## src/rtl/stripe_scheduler.sv

```systemverilog
// Job sequencer for the 64-PE systolic alignment array: B fetch, A streaming, best tracking, trace framing.
// Optional STRIPE_WATCHDOG_EN adds a per-wait-phase cycle watchdog driving o_error.
module stripe_scheduler #(
  parameter int unsigned NUM_STRIPES = 16,
  parameter int unsigned SEQ_LEN     = 1024
`ifdef STRIPE_WATCHDOG_EN
  , parameter int unsigned DRAIN_LIMIT = 2048
`endif
) (
  input  logic         i_clk,
  input  logic         i_rst_n,
  input  logic         i_go,
  output logic [9:0]   o_a_addr,
  input  logic [1:0]   i_a_data,
  output logic [3:0]   o_b_addr,
  input  logic [127:0] i_b_data,
  output logic         o_pe_start,
  output logic [1:0]   o_pe_A,
  output logic [127:0] o_pe_B,
  input  logic         i_stripe_end,
  input  logic [9:0]   i_start_position,
  input  logic [9:0]   i_end_position,
  input  logic [13:0]  i_max_score,
  input  logic [1:0]   i_trace_dir,
  output logic         o_trace_valid,
  output logic [1:0]   o_trace_dir,
  output logic [3:0]   o_stripe_idx,
  output logic [13:0]  o_best_score,
  output logic [10:0]  o_best_end,
  output logic [3:0]   o_best_stripe,
  output logic         o_busy,
  output logic         o_done,
  output logic         o_error
);

  typedef enum logic [3:0] {
    IDLE, LOAD_B, SETUP, STREAM, DRAIN, NEXT, TRACE_WAIT, TRACE, DONE
  } state_t;

  state_t       state, state_nx;
  logic [3:0]   stripe;
  logic [10:0]  acc, ptr, acc_nx, end_abs;
  logic [11:0]  acc_sum;
  logic         a_vld, squash, trace_beat;
  logic [127:0] pe_b;
  logic [13:0]  best_score;
  logic [10:0]  best_end;
  logic [3:0]   best_stripe;
  logic         trace_valid;
  logic [1:0]   trace_dir;

  assign acc_sum    = {1'b0, acc} + {2'b00, i_start_position};
  assign acc_nx     = (acc_sum >= 12'(SEQ_LEN)) ? 11'(SEQ_LEN) : acc_sum[10:0];
  assign end_abs    = {1'b0, i_end_position} + acc;
  // Stripe end kills the beat already in flight from the A memory.
  assign squash     = i_stripe_end && (state == STREAM || state == DRAIN);
  assign trace_beat = (state == TRACE_WAIT && !i_stripe_end) || state == TRACE;

`ifdef STRIPE_WATCHDOG_EN
  localparam int unsigned WD_W = $clog2(DRAIN_LIMIT + 1);
  logic [WD_W-1:0] wd_cnt;
  logic            wd_wait, wd_trip, error_q;
  assign wd_wait = (state == DRAIN) || (state == TRACE_WAIT) || (state == TRACE);
  assign o_error = error_q;
`else
  assign o_error = 1'b0;
`endif

  always_comb begin
    state_nx = state;
    case (state)
      IDLE:       if (i_go) state_nx = LOAD_B;
      LOAD_B:     state_nx = SETUP;
      SETUP:      state_nx = (acc >= 11'(SEQ_LEN)) ? DRAIN : STREAM;
      STREAM:     if (i_stripe_end) state_nx = NEXT;
                  else if (ptr == 11'(SEQ_LEN - 1)) state_nx = DRAIN;
      DRAIN:      if (i_stripe_end) state_nx = NEXT;
      NEXT:       state_nx = (stripe == 4'(NUM_STRIPES - 1)) ? TRACE_WAIT : LOAD_B;
      TRACE_WAIT: if (!i_stripe_end) state_nx = TRACE;
      TRACE:      if (i_stripe_end) state_nx = DONE;
      DONE:       state_nx = IDLE;
      default:    state_nx = IDLE;
    endcase
`ifdef STRIPE_WATCHDOG_EN
    wd_trip = wd_wait && (state_nx == state) && (wd_cnt == WD_W'(DRAIN_LIMIT - 1));
    if (wd_trip) state_nx = DONE;
`endif
  end

  always_ff @(posedge i_clk) begin
    if (!i_rst_n) begin
      state       <= IDLE;
      stripe      <= '0;
      acc         <= '0;
      ptr         <= '0;
      a_vld       <= 1'b0;
      pe_b        <= '0;
      best_score  <= '0;
      best_end    <= '0;
      best_stripe <= '0;
      trace_valid <= 1'b0;
      trace_dir   <= '0;
    end else begin
      state       <= state_nx;
      a_vld       <= (state == STREAM) && !i_stripe_end;
      trace_valid <= trace_beat;
      trace_dir   <= trace_beat ? i_trace_dir : 2'b00;
      case (state)
        IDLE: if (i_go) begin
          stripe      <= '0;
          acc         <= '0;
          best_score  <= '0;
          best_end    <= '0;
          best_stripe <= '0;
        end
        SETUP: begin
          pe_b <= i_b_data;
          ptr  <= acc;
        end
        STREAM: ptr <= ptr + 11'd1;
        NEXT: begin
          if (i_max_score > best_score) begin
            best_score  <= i_max_score;
            best_end    <= end_abs;
            best_stripe <= stripe;
          end
          acc <= acc_nx;
          if (stripe != 4'(NUM_STRIPES - 1)) stripe <= stripe + 4'd1;
        end
        default: ;
      endcase
    end
  end

`ifdef STRIPE_WATCHDOG_EN
  always_ff @(posedge i_clk) begin
    if (!i_rst_n) begin
      wd_cnt  <= '0;
      error_q <= 1'b0;
    end else begin
      wd_cnt <= (state_nx != state || !wd_wait) ? '0 : wd_cnt + 1'b1;
      if (state == IDLE && i_go) error_q <= 1'b0;
      else if (wd_trip)          error_q <= 1'b1;
    end
  end
`endif

  assign o_pe_start    = a_vld && !squash;
  assign o_pe_A        = o_pe_start ? i_a_data : 2'b00;
  assign o_a_addr      = (state == STREAM) ? ptr[9:0] : '0;
  assign o_b_addr      = (state == LOAD_B) ? stripe : '0;
  assign o_pe_B        = pe_b;
  assign o_trace_valid = trace_valid;
  assign o_trace_dir   = trace_dir;
  assign o_stripe_idx  = stripe;
  assign o_best_score  = best_score;
  assign o_best_end    = best_end;
  assign o_best_stripe = best_stripe;
  assign o_busy        = (state != IDLE) && (state != DONE);
  assign o_done        = (state == DONE);

endmodule

```

## config.mk

```make
export PLATFORM = ihp-sg13g2
export DESIGN_NAME = stripe_scheduler
export DESIGN_NICKNAME = d
export VERILOG_FILES = /design/src/rtl/stripe_scheduler.sv
export SDC_FILE = /design/constraint.sdc
export NUM_CORES = 1
export LEC_CHECK = 0
export BUFFER_PORTS_ARGS = -buffer_cell sg13g2_buf_4
export CAP_MARGIN = 20
export CORE_UTILIZATION = 57
export CTS_CLUSTER_SIZE = 6
export DETAILED_ROUTE_END_ITERATION = 8
export PLACE_DENSITY = 0.87
export SYNTH_ARGS = -nofsm -noshare
export SYNTH_HDL_FRONTEND = slang
export SYNTH_SLANG_ARGS = --single-unit
```

## constraint.sdc

```tcl
create_clock -name i_clk -period 3.55 [get_ports i_clk]
set_input_delay 0.8875 -clock i_clk [delete_from_list [all_inputs] [get_ports i_clk]]
set_output_delay 0.8875 -clock i_clk [all_outputs]
set_load 0.005 [all_outputs]
```

# Yosys cells after proc, flatten, opt, wreduce, memory -nomap -nowiden
# Index checks and enable logic that the tools add are counted.
# word_totals
ff_bits,191
inputBits,170
output_inout_bits,184
elab_cells,81
# classes
addsub,4
magnitude_cmp,3
n_eq_ne,19
mux,26
reduce_logical,18
# ops
op,count
11-bit one-hot mux with 2 select lines,3
4-bit two-way mux,10
11-bit two-way mux,3
4-bit one-hot mux with 8 select lines,1
14-bit two-way mux,2
14-bit one-hot mux with 2 select lines,1
"4-bit by 3-bit == test with 1-bit output, second input constant",4
4-bit one-hot mux with 2 select lines,2
14-bit greater-than comparator,1
11-bit by 10-bit adder with 12-bit output,1
"12-bit by 11-bit >= comparator with 1-bit output, second input constant",1
"2-bit inequality test, second input constant",6
10-bit by 11-bit adder with 11-bit output,1
"11-bit by 1-bit adder with 11-bit output, second input constant",1
"11-bit by 10-bit == test with 1-bit output, second input constant",1
"11-bit >= comparator, second input constant",1
10-bit two-way mux,1
"4-bit by 2-bit == test with 1-bit output, second input constant",2
"4-bit == test, second input constant",2
"4-bit inequality test, second input constant",2
3-bit two-way mux,2
3-bit AND reduction,2
1-bit logical AND,5
5-bit AND reduction,1
other kinds (10),14

# Longest topological paths before layout
# depth
word_depth,6
depth_mapped,12

# Worst setup path after synthesis
# No wires, ideal clock.
# synth_path
path_type,in2out
from,input port i_stripe_end
to,output port o_pe_A[0]
arrival_ps,1248
required_time_ps,2663
path_slack_ps,1414
path_stages,4
cell_sequence,buf_1 -> nand3_1 -> and2_1 -> and2_1
# synth_via
elab_chain_cells,4
# synth_rtl
element,line_no,source
"start, declared",20,"input logic i_stripe_end,"
1-bit logical AND,56,assign squash = i_stripe_end && (state == STREAM || state == DRAIN);
1-bit logical NOT,148,assign o_pe_start = a_vld && !squash;
1-bit logical AND,148,
named net o_pe_start,17,"output logic o_pe_start,"
2-bit two-way mux,149,assign o_pe_A = o_pe_start ? i_a_data : 2'b00;
"end, declared",18,"output logic [1:0] o_pe_A,"
# The timed path passes the listed nets, and every way through them passes these cells.

# Worst setup path in the final report
# layout_path
from,register state[1]
to,output port o_a_addr[4]
# layout_via
elab_chain_cells,2
# layout_rtl
element,line_no,source
"start, declared",40,"state_t state, state_nx;"
"start signal, assigned",104,state <= state_nx;
4-bit by 2-bit == test with 1-bit output,150,assign o_a_addr = (state == STREAM) ? ptr[9:0] : '0;
10-bit two-way mux,150,
"end, declared",13,"output logic [9:0] o_a_addr,"
# Every way passes these cells.

==> run summary <==
Die Span X -> 215 um
FP Rows -> 47
Hold Path Class -> reg -> reg
Root Buffer Master -> buf_8
#FFs+latches synth -> 191
Post-CTS Hold Buffers -> 0
Crit Path Max Fanout -> 8
Cell-internal power -> 0.00573 W
Synth top cells by count -> 191 x dfrbpq_1, 158 x and2_1, 137 x mux2_1
Core Area -> 32,000 um2
PwrDens -> 279 nW/um2
Pin count of the biggest net entering global routing -> 17
First-pass GRT wire length -> 70.7 mm
FF-to-FF Start -> state[2]$_SDFFE_PN0P_
Max IR drop VDD -> 4190 uV
Max incr delay on CP -> 0.34 ns
Vias post-DR -> 9,198
Cell taking the most area after synthesis -> dfrbpq_1
Net switching power -> 0.00159 W
Failing checks -> fanout limit
Iter 0 DRT Violations -> 479
Crit path max-delay family -> simple AND/OR/NAND/NOR gates
Pleak -> 608 nW
Final HPWL DP -> 37.5 mm
Worst hold path cell count -> 2
Worst R2R End -> o_pe_B[36]$_SDFFE_PN0P_
Layout Utilization -> 0.820
Max H-tree Level -> 5
Power share of the clock group -> 0.273
R2R depth -> 8
Sinks on the clock net -> 191
Final WL -> 48.3 mm
Fin crit share -> 0.698
Worst hold slack -> 0.291 ns
Port Buffers -> 352
Starting Density -> 0.580
Min Tclk post-route -> 2.48 ns
Seq/Total Area, Yosys -> 0.504
Share of cells above drive strength 1 -> 0.256
Avg Inst Size Synth -> 18.3 um2
Rel. slew slack -> 0.858
Max Root-Sink Buffers -> 3
Final net count -> 1,779
CTS Buf Count -> 49
Die height -> 215 um
Worst-path cell with the longest stage delay -> nor2_1
RD Place Congestion -> 0.524
Critical path class -> reg -> out
Crit. End Element -> output pin
Hold Crit Start -> o_best_end[8]$_SDFFE_PN0P_
Setup TNS -> 0 ns
Max-fanout violation count -> 1
Gr ovfl total -> 0
Final Setup Violations -> 0
Most common cell in the netlist -> dfrbpq_1
CTS tree -> done
Setup ws final -> 1.07 ns
Sw Share -> 0.218
RSZ-0062 raised after global routing -> false
Layout Skew -> 0.00700 ns
Final Non-Filler Cells -> 1,608
DR WL/cell -> 30.0 um
Seq pwr share -> 0.486
Worst EP arrival -> 1.59 ns
Post-CTS Setup Bufs -> 0
Vias per cell -> 5.72
Max-Cap Viols -> 0
Final hold violations -> 0
Worst slack, placed -> 0.990 ns
Post-synthesis cell count -> 1,016
Die area -> 46,400 um2
Buf+Inv Stages, Crit Path -> 2
Comb pwr share -> 0.242
# IOs -> 354
Area contributors post-synth -> dfrbpq_1 50%, mux2_1 13%, and2_1 7.7%, o21ai_1 2.8%, nand2_1 2.3%
DRC Markers -> 0
Worst slew pin tran -> 0.356 ns
Yosys warns -> 1
Cell total after placement -> 1,558
Latest clock arrival within the worst-skew pair -> 0.37 ns
Well Taps -> 0
Crit path required time -> 2.66 ns
Top_reg_cell synth -> dfrbpq_1
Crit-path cells -> buf_1 -> nand2_1 -> nor2_1 -> and2_1 -> buf_4
Netlist cell types -> 39
Antenna Nets Post-Route -> 0
Worst Hold End -> o_best_end[8]$_SDFFE_PN0P_
Status -> finished with violations
Initial antenna violation count -> 0
DRT Pass-1 Iters -> 4
Synthesized area -> 18,600 um2
Yosys top cell area share -> 0.504
CP startpoint kind -> register
Max Fclk -> 0.403 GHz
Vias in the first global route -> 9,282
Tot GR Track Use -> 0.135
Crit path launch -> state[1]$_SDFFE_PN0P_
Area grow syn2layout -> 41.4%
Clock slew at reported path FFs -> 0.03 ns
Cts repair resizes -> 0
N_diodes -> 0
Slew Limit Fails -> 0
Worst R2R Setup Slack -> 1.56 ns
[final cells by class]
class,count,area (um2)
clock buffers,49,1500
clock inverters,1,5.44
fillers,1133,5750
inverters,18,98.0
multi-input cells,724,8180
flip-flops and latches,191,9360
tie cells,192,1390
repair buffers,433,5700
[state kept, by name (all words and copies together), names as in the netlist]
signal         count
o_trace_valid      1
o_best_end        11
o_pe_B           128
ptr               11
o_best_score      14
a_vld              1
acc               11
o_best_stripe      4
state              4
o_stripe_idx       4
o_trace_dir        2
[layout by cell type (no fill, tap or decap)]
master and count:
buf_4 352, dfrbpq_1 191, tiehi 191, and2_1 158
mux2_1 137, buf_1 81, nand2_1 59, o21ai_1 58
nor2_1 48, a21oi_1 44, buf_8 33, nand3b_1 28
xnor2_1 27, nand2b_1 23, a21o_1 22, inv_1 19
nor3_1 19, nand3_1 19, buf_16 16, a221oi_1 12
a22oi_1 10, nand4_1 9, or2_1 9, xor2_1 9
nor2b_1 8, nor4_1 6, and2_2 3, and4_1 3
nand2_2 2, a21o_2 2, or4_1 2, or3_1 2
and3_1 1, nand2b_2 1, or2_2 1, nor2_2 1
and3_2 1, tielo 1
[power by group through the flow]
stage | clock network [W] | logic [W] | registers, W
after floorplan | 0 | 0.00106 | 0.00354
after global placement | 0 | 0.00169 | 0.00356
after detailed placement | 0 | 0.00172 | 0.00358
after CTS | 0.00200 | 0.00176 | 0.00356
after global routing | 0.00209 | 0.00190 | 0.00358
final | 0.00200 | 0.00177 | 0.00356
[metal layers]
| layer | routed length, um | share of wire | GRT usage |
|---|---|---|---|
| Metal5 | 0 | 0 | 0 |
| Metal4 | 1700 | 0.035 | 0.00590 |
| Metal3 | 21100 | 0.44 | 0.205 |
| Metal2 | 25500 | 0.53 | 0.342 |
[metrics by stage]
stage | total power [W] | cell area [um2]
4_1_cts | 0.00732 | 26200
2_1_floorplan | 0.00460 | 19900
3_5_place_dp | 0.00530 | 24700
3_3_place_gp | 0.00525 | 24700
6_report | 0.00733 | 26200
5_1_grt | 0.00758 | 26200
[kinds of logic (layout without fill, tap and decap cells)]
kind of cell	after synthesis	in the layout	share of synthesized area
multiplexers	137	137	0.134
XOR/XNOR	36	36	0.0282
flip-flops	191	191	0.504
AO/OA/AOI/OAI	148	148	0.0817
AND/OR/NAND/NOR	403	403	0.197
buffers and inverters	99	501	0.0542
other	2	192	0.000782
[tightest hold or removal path: stages, from the launching register on]
cell	delay [ns]
dfrbpq_1	0.18
nand2_1	0.04
o21ai_1	0.04
[how the worst max path moves through the flow]
stage	to	cells past startpoint	slack, ns
2_1_floorplan	o_pe_A[0]	4	1.41
6_report	o_a_addr[4]	5	1.07
3_3_place_gp	o_best_end[0]$_SDFFE_PN0P_	10	1.01
5_1_grt	o_a_addr[7]	5	0.88
4_1_cts	o_a_addr[4]	5	1.04
3_5_place_dp	o_best_end[0]$_SDFFE_PN0P_	10	0.99
No activity file was read; power rests on OpenSTA's default activity.
